$ cat config.mk
export PLATFORM = asap7
export DESIGN_NAME = m68k_bus_sequencer
export DESIGN_NICKNAME = d
export VERILOG_FILES = /design/src/rtl/m68k_bus_sequencer.sv
export SDC_FILE = /design/constraint.sdc
export NUM_CORES = 1
export LEC_CHECK = 0
export BUFFER_PORTS_ARGS = -buffer_cell BUFx2_ASAP7_75t_R
export CORE_AREA = 1 1 9.6 8.9
export CORNER = TC
export DETAILED_ROUTE_END_ITERATION = 7
export DIE_AREA = 0 0 10.6 9.9
export GPL_TIMING_DRIVEN = 0
export PLACE_DENSITY = 0.63
export SLEW_MARGIN = 0
export SYNTH_ARGS = -nofsm -noshare
export SYNTH_HDL_FRONTEND = slang
export SYNTH_SLANG_ARGS = --single-unit
$ cat constraint.sdc
# times in ps, capacitances in fF
create_clock -name i_clk -period 380 [get_ports i_clk]
set_clock_uncertainty 20 [all_clocks]
set_input_delay 0 -clock i_clk [delete_from_list [all_inputs] [get_ports i_clk]]
set_output_delay 0 -clock i_clk [all_outputs]
set_load 0.5 [all_outputs]
$ cat src/rtl/m68k_bus_sequencer.sv
// m68k_bus_sequencer
// Runs one 68000 bus cycle (S0..S7) for each host request. The 68000 clock
// is oversampled on i_clk, and the FSM advances only on the synchronized
// rise/fall events of that clock. It inserts wait states in S4 until DTACK,
// BERR or the wait limit is reached. It also drives the SET/RESET strobes of
// the downstream data-capture latch.
//
// state | meaning
// IDLE  | no cycle; waiting for a RISE with i_req high
// S0    | cycle latched, capture latch cleared
// S1    | address phase
// S2    | AS asserted; read strobes asserted; write drives RW/data
// S3    | write data strobes asserted
// S4    | wait states; each FALL samples DTACK/BERR
// S5    | DTACK seen, data settling
// S6    | data valid on bus
// S7    | strobes released; read data captured
`timescale 1ns/100ps

module m68k_bus_sequencer #(
    parameter int WAIT_W   = 8,
    parameter int WAIT_MAX = 255
) (
    input  logic       i_clk,
    input  logic       i_reset_n,
    input  logic       i_m68k_clk,
    input  logic       i_dtack_n,
    input  logic       i_berr_n,
    input  logic       i_req,
    input  logic       i_req_rw,
    input  logic       i_req_uds,
    input  logic       i_req_lds,
    output logic       o_as_n,
    output logic       o_uds_n,
    output logic       o_lds_n,
    output logic       o_rw,
    output logic       o_data_oe,
    output logic       o_latch_set,
    output logic       o_latch_reset,
    output logic       o_busy,
    output logic       o_ack,
    output logic [1:0] o_err
);

    localparam logic [3:0] ST_IDLE = 4'd0;
    localparam logic [3:0] ST_S0   = 4'd1;
    localparam logic [3:0] ST_S1   = 4'd2;
    localparam logic [3:0] ST_S2   = 4'd3;
    localparam logic [3:0] ST_S3   = 4'd4;
    localparam logic [3:0] ST_S4   = 4'd5;
    localparam logic [3:0] ST_S5   = 4'd6;
    localparam logic [3:0] ST_S6   = 4'd7;
    localparam logic [3:0] ST_S7   = 4'd8;

    localparam logic [1:0] ERR_OK   = 2'b00;
    localparam logic [1:0] ERR_BERR = 2'b01;
    localparam logic [1:0] ERR_TMO  = 2'b10;

    localparam logic [WAIT_W-1:0] WAIT_LAST = WAIT_W'(WAIT_MAX);
    localparam logic [WAIT_W-1:0] WAIT_ONE  = WAIT_W'(1);

    // synchronizer stages
    logic              r_mclk_s1;
    logic              r_mclk_s2;
    logic              r_mclk_s3;
    logic              r_dtack_s1;
    logic              r_dtack_s2;
    logic              r_berr_s1;
    logic              r_berr_s2;

    // FSM and cycle context
    logic [3:0]        r_state;
    logic [WAIT_W-1:0] r_wait_cnt;
    logic              r_cyc_rw;
    logic              r_cyc_uds;
    logic              r_cyc_lds;

    // registered outputs
    logic              r_as_n;
    logic              r_uds_n;
    logic              r_lds_n;
    logic              r_rw;
    logic              r_data_oe;
    logic              r_latch_set;
    logic              r_latch_reset;
    logic              r_busy;
    logic              r_ack;
    logic [1:0]        r_err;

    // next-state values
    logic              w_rise;
    logic              w_fall;
    logic [WAIT_W-1:0] w_cnt_inc;
    logic              w_release;
    logic [3:0]        w_state_nxt;
    logic [WAIT_W-1:0] w_wait_cnt_nxt;
    logic              w_cyc_rw_nxt;
    logic              w_cyc_uds_nxt;
    logic              w_cyc_lds_nxt;
    logic              w_as_n_nxt;
    logic              w_uds_n_nxt;
    logic              w_lds_n_nxt;
    logic              w_rw_nxt;
    logic              w_data_oe_nxt;
    logic              w_latch_set_nxt;
    logic              w_latch_reset_nxt;
    logic              w_busy_nxt;
    logic              w_ack_nxt;
    logic [1:0]        w_err_nxt;

    // Two-flop synchronizers; the third M68K clock flop provides the edge history.
    always_ff @(posedge i_clk or negedge i_reset_n) begin
        if (!i_reset_n) begin
            r_mclk_s1  <= 1'b1;
            r_mclk_s2  <= 1'b1;
            r_mclk_s3  <= 1'b1;
            r_dtack_s1 <= 1'b1;
            r_dtack_s2 <= 1'b1;
            r_berr_s1  <= 1'b1;
            r_berr_s2  <= 1'b1;
        end else begin
            r_mclk_s1  <= i_m68k_clk;
            r_mclk_s2  <= r_mclk_s1;
            r_mclk_s3  <= r_mclk_s2;
            r_dtack_s1 <= i_dtack_n;
            r_dtack_s2 <= r_dtack_s1;
            r_berr_s1  <= i_berr_n;
            r_berr_s2  <= r_berr_s1;
        end
    end

    // RISE and FALL come from a single pair of flops, so they cannot coincide.
    assign w_rise    = r_mclk_s2 & ~r_mclk_s3;
    assign w_fall    = ~r_mclk_s2 & r_mclk_s3;
    assign w_cnt_inc = r_wait_cnt + WAIT_ONE;

    // Bus-state walk: compute next state and next value of every registered output.
    always_comb begin
        w_state_nxt       = r_state;
        w_wait_cnt_nxt    = r_wait_cnt;
        w_cyc_rw_nxt      = r_cyc_rw;
        w_cyc_uds_nxt     = r_cyc_uds;
        w_cyc_lds_nxt     = r_cyc_lds;
        w_as_n_nxt        = r_as_n;
        w_uds_n_nxt       = r_uds_n;
        w_lds_n_nxt       = r_lds_n;
        w_rw_nxt          = r_rw;
        w_data_oe_nxt     = r_data_oe;
        w_busy_nxt        = r_busy;
        w_err_nxt         = r_err;
        w_latch_set_nxt   = 1'b0;
        w_latch_reset_nxt = 1'b0;
        w_ack_nxt         = 1'b0;
        w_release         = 1'b0;

        case (r_state)
            ST_IDLE: begin
                if (w_rise && i_req) begin
                    w_state_nxt       = ST_S0;
                    w_cyc_rw_nxt      = i_req_rw;
                    w_cyc_uds_nxt     = i_req_uds;
                    w_cyc_lds_nxt     = i_req_lds;
                    w_err_nxt         = ERR_OK;
                    w_busy_nxt        = 1'b1;
                    w_latch_reset_nxt = 1'b1;
                end
            end
            ST_S0: begin
                if (w_fall) begin
                    w_state_nxt = ST_S1;
                end
            end
            ST_S1: begin
                if (w_rise) begin
                    w_state_nxt = ST_S2;
                    w_as_n_nxt  = 1'b0;
                    if (r_cyc_rw) begin
                        w_uds_n_nxt = ~r_cyc_uds;
                        w_lds_n_nxt = ~r_cyc_lds;
                    end else begin
                        w_rw_nxt      = 1'b0;
                        w_data_oe_nxt = 1'b1;
                    end
                end
            end
            ST_S2: begin
                if (w_fall) begin
                    w_state_nxt = ST_S3;
                    // write strobes wait one half-clock so data is set up first
                    if (!r_cyc_rw) begin
                        w_uds_n_nxt = ~r_cyc_uds;
                        w_lds_n_nxt = ~r_cyc_lds;
                    end
                end
            end
            ST_S3: begin
                if (w_rise) begin
                    w_state_nxt = ST_S4;
                end
            end
            ST_S4: begin
                if (w_fall) begin
                    if (!r_berr_s2) begin
                        w_state_nxt = ST_S7;
                        w_err_nxt   = ERR_BERR;
                        w_release   = 1'b1;
                    end else if (!r_dtack_s2) begin
                        w_state_nxt = ST_S5;
                    end else begin
                        w_wait_cnt_nxt = w_cnt_inc;
                        if (w_cnt_inc == WAIT_LAST) begin
                            w_state_nxt = ST_S7;
                            w_err_nxt   = ERR_TMO;
                            w_release   = 1'b1;
                        end
                    end
                end
            end
            ST_S5: begin
                if (w_rise) begin
                    w_state_nxt = ST_S6;
                end
            end
            ST_S6: begin
                if (w_fall) begin
                    w_state_nxt = ST_S7;
                    w_release   = 1'b1;
                    if (r_cyc_rw && (r_err == ERR_OK)) begin
                        w_latch_set_nxt = 1'b1;
                    end
                end
            end
            ST_S7: begin
                if (w_rise) begin
                    w_state_nxt    = ST_IDLE;
                    w_rw_nxt       = 1'b1;
                    w_busy_nxt     = 1'b0;
                    w_wait_cnt_nxt = '0;
                    w_ack_nxt      = 1'b1;
                end
            end
            default: begin
                // unreachable encodings fall back to a quiet bus
                w_state_nxt    = ST_IDLE;
                w_rw_nxt       = 1'b1;
                w_busy_nxt     = 1'b0;
                w_wait_cnt_nxt = '0;
                w_release      = 1'b1;
            end
        endcase

        if (w_release) begin
            w_as_n_nxt    = 1'b1;
            w_uds_n_nxt   = 1'b1;
            w_lds_n_nxt   = 1'b1;
            w_data_oe_nxt = 1'b0;
        end
    end

    // State, cycle context and outputs register together; reset aborts any cycle.
    always_ff @(posedge i_clk or negedge i_reset_n) begin
        if (!i_reset_n) begin
            r_state       <= ST_IDLE;
            r_wait_cnt    <= '0;
            r_cyc_rw      <= 1'b1;
            r_cyc_uds     <= 1'b0;
            r_cyc_lds     <= 1'b0;
            r_as_n        <= 1'b1;
            r_uds_n       <= 1'b1;
            r_lds_n       <= 1'b1;
            r_rw          <= 1'b1;
            r_data_oe     <= 1'b0;
            r_latch_set   <= 1'b0;
            r_latch_reset <= 1'b0;
            r_busy        <= 1'b0;
            r_ack         <= 1'b0;
            r_err         <= ERR_OK;
        end else begin
            r_state       <= w_state_nxt;
            r_wait_cnt    <= w_wait_cnt_nxt;
            r_cyc_rw      <= w_cyc_rw_nxt;
            r_cyc_uds     <= w_cyc_uds_nxt;
            r_cyc_lds     <= w_cyc_lds_nxt;
            r_as_n        <= w_as_n_nxt;
            r_uds_n       <= w_uds_n_nxt;
            r_lds_n       <= w_lds_n_nxt;
            r_rw          <= w_rw_nxt;
            r_data_oe     <= w_data_oe_nxt;
            r_latch_set   <= w_latch_set_nxt;
            r_latch_reset <= w_latch_reset_nxt;
            r_busy        <= w_busy_nxt;
            r_ack         <= w_ack_nxt;
            r_err         <= w_err_nxt;
        end
    end

    assign o_as_n        = r_as_n;
    assign o_uds_n       = r_uds_n;
    assign o_lds_n       = r_lds_n;
    assign o_rw          = r_rw;
    assign o_data_oe     = r_data_oe;
    assign o_latch_set   = r_latch_set;
    assign o_latch_reset = r_latch_reset;
    assign o_busy        = r_busy;
    assign o_ack         = r_ack;
    assign o_err         = r_err;

endmodule

==> reports/results.ini, run 1 <==
[global_route]
grt_max_degree = 34
grt_pass1_vias = 1817
grt_pass1_wl_um = 760
grt-ovfl-total = 0
grt_use_total_pct = 5.61

[sta]
drv_slew = 0
period_minus_slack_ps = 331
worstMarginPinSlew_ps = 158
post-route-period-util_pct = 87.1
max_freq_ghz = 3.02
rsz0062_at_grt = false
setup_slack_ps = 49.1
finalSetupViolCount = 0
relSlewSlack_pct = 50.6
hold_violations = 0
tns_ps = 0

[worst_setup_path]
path_max_fanout = 8
worstPathArrival_ps = 344
crit_top_cell = OR2x2
cp-end-kind = flip-flop
required_ps = 393
setup.worst_path.start_class = flip-flop
critPathSlowestCell = DFFASRHQNx1
crit_type = reg2reg
slowest_delay_ps = 88
crit_chain = OR2x2 -> OR5x1 -> AO21x1 -> OR2x2 -> BUFx6f -> OR4x1 -> NAND2x1

[synth]
ys_ff_latch = 33
yosysWarnings = 1
synthCells = 185
syn_area_um2 = 25.7
postSynthAreaPerCell_um2 = 0.139
ys_seq_area_share_pct = 48.8
ys_types = 27

[floorplan]
die_w_um = 10.6
row_count = 28
start_util_pct = 39.8
die_height_um = 9.90
pin_count = 20
die-area_um2 = 105
core-area_um2 = 64.5

[clock_tree]
cts.path.max_buffers = 2
htreeDepth = 2
clk_latency_ps = 51
ctsResizeCount = 0
tritoncts = built
numCtsBuffers = 5
post-cts-setup-buffers = 0
root_buffer = BUFx2
clk_pin_slew_ps = 30
cts.sinks = 33

[place]
pre_cts_ws_ps = 52.4
dp_hpwl_um = 317
place.gp.congestion = 0.542
io_buffers = 19

[routing]
drtIter0Drc = 25
remaining_drc_errors = 0
finalWirelength_um = 436
wire_per_inst_um = 1.31
drtPass1Iterations = 3
via_count = 1892
ant_nets = 0
via_per_inst = 5.68

[final_layout]
largest_reg_flops = 8
diodes = 0
syn_to_final_growth_pct = 29.3
nets = 286
regMostFlops = r_wait_cnt
drive_above_1_share_pct = 36.5

[power_and_ir_drop]
powerDensity_nw_per_um2 = 11100
p_total_uw = 370
p_leak_uw = 0.0231
vdd_drop_max_uv = 2260

[flow_run]
cap_violations = 0

[min_path]
hold_class = in2reg

[status]
status = finished, final reports clean

repair_timing:
action | CTS | global route
hold endpoints to repair | 41 | 0
hold buffers | 34 | 0
endpoints found under the setup margin | 0 | 0
metrics by stage:
stage               instances  hold WS (ps)  instance area, um2  utilization, %
floorplan                 217         -46.7                27.1               -
global placement          292         -14.6                30.1            46.6
detailed placement        292         -14.5                30.1            46.6
CTS                       333          7.55                33.2            51.4
global route              333          6.14                33.2            51.4
finish                    333          9.05                33.2            51.4
Yosys cell counts:
master,number,area [um2]
NOR2x1,8,0.700
INVx2,2,0.117
AND4x1,3,0.306
BUFx2,1,0.0729
OR3x1,8,0.700
OA22x2,1,0.146
OR2x2,7,0.612
NAND2x1,9,0.787
DFFASRHQNx1,33,12.5
AND2x2,11,0.962
OAI21x1,8,0.933
TIEHIx1,1,0.0437
AO32x1,1,0.117
AO22x1,1,0.131
BUFx6f,1,0.146
OAI22x1,1,0.146
OR5x1,1,0.117
BUFx3,3,0.262
AO21x1,20,1.75
OR4x1,2,0.204
AND3x1,9,0.787
INVx1,28,1.22
AO33x2,1,0.146
AOI21x1,8,0.933
OA21x2,14,1.43
AND5x1,2,0.233
AO221x1,1,0.146
cell families (layout without fill, tap and decap cells):
| group | after synthesis | count (layout) | share of synthesized area [%] |
|---|---|---|---|
| simple gates | 60 | 60 | 21.1 |
| compound gates | 56 | 56 | 22.9 |
| buf+inv | 35 | 95 | 7.10 |
| flops | 33 | 33 | 48.8 |
| other cells | 1 | 33 | 0.170 |
final timing paths:
path | slack (ps) | cells after the start | startpoint | to
max | 49 | 7 | r_berr_s2 | r_wait_cnt[7]
min | 9 | 6 | i_m68k_clk | r_mclk_s1
max reg2reg | 49 | 7 | r_berr_s2 | r_wait_cnt[7]
min reg2reg | 26 | 1 | r_berr_s1 | r_berr_s2
max in group asynchronous | 250 | 5 | i_reset_n | o_as_n
min in group asynchronous | 13 | 5 | i_reset_n | o_latch_reset
power by group:
group | switching, uW | internal (uW)
Combinational | 83.6 | 91.5
Sequential | 21.4 | 116
Clock | 32.3 | 24.7
per-layer routing:
metal	wire [um]	vias to the layer above	share of wire (%)	track usage, %
M7	0	-	0	0
M2	192	1037	44	12.9
M3	199	70	46	10.5
M1	-	770	-	-
M6	0	0	0	0
M5	13	0	3.0	2.12
M4	30	15	6.9	2.14
final cells by class:
| type | instances | area [um2] |
|---|---|---|
| Tie cell | 33 | 1.44 |
| Buffer | 5 | 0.481 |
| Timing Repair Buffer | 53 | 3.86 |
| Inverter | 30 | 1.34 |
| Tap cell | 56 | 1.63 |
| Multi-Input combinational cell | 116 | 11.3 |
| Sequential cell | 33 | 12.5 |
| Clock buffer | 7 | 0.612 |
| Fill cell | 377 | 31.3 |
placed cells by master (no fill, tap or decap), drive strengths merged, types with 3 or more instances in the layout:
| master | instances |
|---|---|
| BUF | 65 |
| DFFASRHQN | 33 |
| TIEHI | 33 |
| INV | 30 |
| AO21 | 20 |
| OA21 | 14 |
| AND2 | 11 |
| AND3 | 9 |
| NAND2 | 9 |
| OR3 | 8 |
| NOR2 | 8 |
| AOI21 | 8 |
| OAI21 | 8 |
| OR2 | 7 |
| AND4 | 3 |
critical path: cells and delay by family (launching register included):
kind	cells	cell delay (ps)
simple gates	5	158
flops	1	88
buf+inv	1	21
compound gates	1	25
No activity file was read; power rests on OpenSTA's default activity.
==> inputs of run 2 (changes only) <==
--- a/config.mk
+++ b/config.mk
@@ -7,10 +7,10 @@
 export LEC_CHECK = 0
 export BUFFER_PORTS_ARGS = -buffer_cell BUFx2_ASAP7_75t_R
-export CORE_AREA = 1 1 9.6 8.9
+export CORE_AREA = 1 1 8.2 7.7
 export CORNER = TC
 export DETAILED_ROUTE_END_ITERATION = 7
-export DIE_AREA = 0 0 10.6 9.9
+export DIE_AREA = 0 0 9.2 8.7
 export GPL_TIMING_DRIVEN = 0
-export PLACE_DENSITY = 0.63
+export PLACE_DENSITY = 0.82
 export SLEW_MARGIN = 0
 export SYNTH_ARGS = -nofsm -noshare
==> constraint.sdc (replaced) <==
# times in ps, capacitances in fF
create_clock -name i_clk -period 380 [get_ports i_clk]
set_clock_uncertainty 20 [all_clocks]
set_input_delay 57 -clock i_clk [delete_from_list [all_inputs] [get_ports i_clk]]
set_output_delay 57 -clock i_clk [all_outputs]
set_load 0.5 [all_outputs]
==> run 2 against run 1 <==
  * Die area down 24%
  * Sequential cell count unchanged
  * Sequential power about the same
  * Largest power group unchanged
==> reports/results.ini, run 2 (same netlist as run 1, synthesis figures left out) <==
[status]
status = finished, final reports clean

[floorplan]
start_util_pct = 55.6
core-area_um2 = 46.2
die_w_um = 9.20
die_height_um = 8.70
die-area_um2 = 80.0
pin_count = 20
row_count = 24

[sta]
worstMarginPinSlew_ps = 168
hold_violations = 0
post-route-period-util_pct = 86.3
relSlewSlack_pct = 47.5
period_minus_slack_ps = 328
finalSetupViolCount = 0
max_freq_ghz = 3.05
whs_ps = 4.30
tns_ps = 0
rsz0062_at_grt = false
drv_slew = 0

[worst_setup_path]
crit_top_cell = OR2x2
required_ps = 393
crit_type = reg2reg
critPathSlowestCell = DFFASRHQNx1
slowest_delay_ps = 86
critPathBufInv = 1
path_max_fanout = 8
worstPathArrival_ps = 341
crit_chain = OR2x2 -> OR5x1 -> AO21x1 -> OR2x2 -> BUFx6f -> OR4x1 -> NAND2x1
cp-end-kind = flip-flop
crit_family = simple AND/OR/NAND/NOR gates
setup.worst_path.start_class = flip-flop

[final_layout]
postLayoutCellArea_um2 = 31.0
regMostFlops = r_wait_cnt
final_cell_mix = BUFx2, DFFASRHQNx1, TIEHIx1, INVx1, AO21x1
nets = 259
diodes = 0
syn_to_final_growth_pct = 20.7
drive_above_1_share_pct = 29.6
multi_input_area_um2 = 11.3
largest_reg_flops = 8
seq_area_um2 = 12.5
nFillCells = 273

[routing]
drtIter0Drc = 28
remaining_drc_errors = 0
wl_m2_um = 153
via_count = 1822
ant_nets = 0
wl_m3_um = 212
finalWirelength_um = 421
wl_m4_um = 38
wire_per_inst_um = 1.41
drtPass1Iterations = 3
via_per_inst = 6.11

[global_route]
use_m3_pct = 14.0
grt_max_degree = 34
grt_pass1_vias = 1701
grt_use_total_pct = 6.99
grt_pass1_wl_um = 719
global_route.usage.m2_pct = 15.2
m4_usage_pct = 2.11
grt_most_used_layer = M2
grt-ovfl-total = 0

[place]
dp_hpwl_um = 310
dpl_cell_area_um2 = 29.8
io_buffers = 19
place.gp.congestion = 0.490

[clock_tree]
numCtsBuffers = 5
clk_latency_ps = 50
tritoncts = built
htreeDepth = 2
post-cts-setup-buffers = 0
ctsResizeCount = 0
cts.sinks = 33
root_buffer = BUFx2
clk_pin_slew_ps = 29
cts.path.max_buffers = 2

[power_and_ir_drop]
p_int_uw = 225
p_seq_share_pct = 38.2
powerDensity_nw_per_um2 = 11600
vdd_drop_max_uv = 2900
combPwrFrac_pct = 46.3
switchingPower_uw = 134
swShare_pct = 37.4
p_leak_uw = 0.0212
clock_power_share_pct = 15.5

[min_path]
hold_class = in2reg

[flow_run]
cap_violations = 0

[run 2: changes by cell type in the layout (fill, tap and decap cells not counted), sizes merged]
cell	change
BUF	-27
[run 2: what timing repair did]
action / 4_1_cts / 5_1_grt
hold buffers: 6 / 1
endpoints found under the setup margin: 0 / 0
hold endpoints to repair: 3 / 1
[run 2: power groups by stage]
stage,clock network [uW],logic (uW),registers [uW]
finish,55.7,167,137
global route,59.2,175,139
CTS,56.9,167,137
detailed placement,0,165,140
global placement,0,163,140
floorplan,0,137,137
[run 2: worst register-to-register path, stage by stage (launching register included)]
cell and delay [ps]:
DFFASRHQNx1 86, OR2x2 33, OR5x1 48, AO21x1 24
OR2x2 25, BUFx6f 21, OR4x1 41, NAND2x1 12
[run 2: final timing paths]
| kind | from | end | slack, ps | depth (start not counted) |
|---|---|---|---|---|
| max | r_berr_s2 | r_wait_cnt[7] | 52 | 7 |
| min | i_req_lds | r_cyc_lds | 4 | 2 |
| max reg2reg | r_berr_s2 | r_wait_cnt[7] | 52 | 7 |
| min reg2reg | r_mclk_s1 | r_mclk_s2 | 26 | 1 |
| max in group asynchronous | i_reset_n | o_rw | 250 | 1 |
| min in group asynchronous | i_reset_n | r_cyc_lds | 8 | 1 |
[run 2: layout make-up]
class	instances	share of cell area, %
flip-flops and latches	33	40.4
multi-input cells	116	36.4
repair buffers	26	6.12
tie cells	33	4.66
well taps	48	4.52
inverters	30	4.33
clock buffers	7	1.98
plain buffers	5	1.55
[run 2: through the flow]
| step | std cells | total power, uW | utilization (%) | setup slack (ps) |
|---|---|---|---|---|
| after floorplan | 217 | 274 | - | 68.5 |
| after global placement | 284 | 303 | 64.6 | 58.3 |
| after detailed placement | 284 | 305 | 64.6 | 55.6 |
| after CTS | 297 | 361 | 66.9 | 52.5 |
| after global routing | 298 | 374 | 67.0 | 44.2 |
| final | 298 | 360 | 67.0 | 52.2 |
[run 2: layer usage]
layer / part of all wire, % / vias up
M5: 3.6 / 0
M2: 36 / 987
M6: 0 / 0
M4: 9.0 / 16
M1: - / 716
M7: 0 / -
M3: 50 / 103
==> inputs of run 3 (changes only) <==
- CAP_MARGIN: not set -> 20
- CORE_AREA: 1 1 8.2 7.7 -> 1 1 10.9 10.1
- DIE_AREA: 0 0 9.2 8.7 -> 0 0 11.9 11.1
- PLACE_DENSITY: 0.82 -> 0.52
==> run 3 against run 2 <==
  * Via count decreased by 0.22%
  * Non-clock buffer count up 2
  * Core utilization shrank 31 points
  * Design area grew 3.2%
  * Cell count grew 7.0%
  * Largest cell class unchanged
  * Critical path type unchanged
  * Clock power grew 38%
  * Clock-buffer cell count up 1
  * Highest routed layer unchanged
  * Die area increased by 65%
==> reports/results.ini, run 3 (same netlist as run 1, synthesis figures left out) <==
[worst_setup_path]
r2r_end = r_state[1]
rr_startpoint = r_state[2]
rr_worst_depth = 7
critPathSlowestCell = DFFASRHQNx1
critPathBufInv = 2
path_max_fanout = 10
slowest_delay_ps = 84
reg2reg_slack_ps = 53
crit_family = simple AND/OR/NAND/NOR gates
required_ps = 397
cp-end-kind = flip-flop
worstPathArrival_ps = 344
crit_chain = INVx1 -> AND4x1 -> BUFx2 -> AND3x1 -> AO21x1 -> OR3x1 -> OA21x2
setup.worst_path.start_class = flip-flop
crit_type = reg2reg

[floorplan]
core-area_um2 = 87.6
start_util_pct = 29.3
pin_count = 20
die_height_um = 11.1
die-area_um2 = 132
die_w_um = 11.9
row_count = 33

[routing]
top_layer = M5
wire_per_inst_um = 1.47
finalWirelength_um = 469
ant_nets = 0
drtIter0Drc = 31
via_count = 1818
wl_m4_um = 28
drtPass1Iterations = 2
remaining_drc_errors = 0
wl_m2_um = 206
via_per_inst = 5.70
wl_m3_um = 218

[sta]
max_freq_ghz = 3.05
drv_slew = 0
post-route-period-util_pct = 86.1
hold_violations = 0
rsz0062_at_grt = false
period_minus_slack_ps = 327
tns_ps = 0
relSlewSlack_pct = 47.5
worstMarginPinSlew_ps = 168
finalSetupViolCount = 0
whs_ps = 9.41

[clock_tree]
clk_latency_ps = 52
htreeDepth = 2
root_buffer = BUFx2
cts.sinks = 33
tritoncts = built
numCtsBuffers = 5
clk_pin_slew_ps = 34
cts.path.max_buffers = 2

[final_layout]
multi_input_area_um2 = 11.3
seq_area_um2 = 12.5
fin_cells = 319
final_util_pct = 36.5
diodes = 0
drive_above_1_share_pct = 30.4
regMostFlops = r_wait_cnt
largest_reg_flops = 8
final_cell_mix = BUFx2, DFFASRHQNx1, TIEHIx1, INVx1, AO21x1
postLayoutCellArea_um2 = 31.9
nets = 261
syn_to_final_growth_pct = 24.5
final_common_cell = BUFx2
nFillCells = 461

[place]
io_buffers = 19
dp_hpwl_um = 334
dp_cells = 302
dpl_cell_area_um2 = 30.4
place.gp.congestion = 0.530

[global_route]
grt-ovfl-total = 0
grt_pass1_vias = 1659
grt_max_degree = 34
grt_use_total_pct = 4.69
grt_pass1_wl_um = 789

[power_and_ir_drop]
p_leak_uw = 0.0218
powerDensity_nw_per_um2 = 11900
vdd_drop_max_uv = 2580

[min_path]
hold_class = in2async

[flow_run]
cap_violations = 0

[status]
status = finished, final reports clean

run 3: cell types whose count changed in the layout (fill, tap and decap cells not counted):
| cell | previous run | this run |
|---|---|---|
| BUFx10 | 0 | 1 |
| BUFx8 | 1 | 2 |
| BUFx2 | 33 | 34 |
run 3: final cells by class:
type                       count  area share (%)
clock buffer                   8            2.88
multi-input combinational    116            35.3
inverter                      30            4.20
tap                           66            6.02
buffer                         5            1.51
tie                           33            4.52
sequential                    33            39.2
timing repair buffer          28            6.39
run 3: per-layer routing:
metal | up-vias | global-route usage [%]
M4 | 16 | 1.65
M7 | - | 0
M5 | 0 | 1.77
M3 | 77 | 8.67
M1 | 721 | -
M2 | 1004 | 11.0
M6 | 0 | 0
run 3: per-stage QoR:
| stage | total power (uW) | worst slack [ps] |
|---|---|---|
| 2_1_floorplan | 274 | 68.5 |
| 3_3_place_gp | 307 | 55.6 |
| 3_5_place_dp | 307 | 54.7 |
| 4_1_cts | 385 | 54.9 |
| 5_1_grt | 398 | 43.6 |
| 6_report | 381 | 52.7 |
run 3: how the worst max path moves through the flow:
stage	from	endpoint	slack (ps)	cells after the start
after floorplan	r_berr_s2	r_wait_cnt[7]	68	7
after global placement	r_berr_s2	r_wait_cnt[7]	56	7
after detailed placement	r_berr_s2	r_wait_cnt[7]	55	7
after CTS	r_berr_s2	r_wait_cnt[7]	55	7
after global routing	r_state[2]	r_state[1]	44	7
final	r_state[2]	r_state[1]	53	7
run 3: worst reg2reg max path: stages, from the launching register on:
cell and delay (ps):
DFFASRHQNx1 84, INVx1 41, AND4x1 44, BUFx2 38, AND3x1 34, AO21x1 18
OR3x1 16, OA21x2 21
run 3: power by group:
part / switching [uW] / leakage, uW / internal (uW)
combinational: 82.5 / 0.0153 / 84.6
sequential: 21.2 / 0.00545 / 116
clock: 34.8 / 0.00113 / 41.9
total: 139 / 0.0218 / 243
run 3: timing repair:
| item | 4_1_cts | 5_1_grt |
|---|---|---|
| hold buffers | 9 | 0 |
| gates resized for setup | 0 | 0 |
| setup buffers | 0 | 0 |
| endpoints found under the hold margin | 6 | 0 |
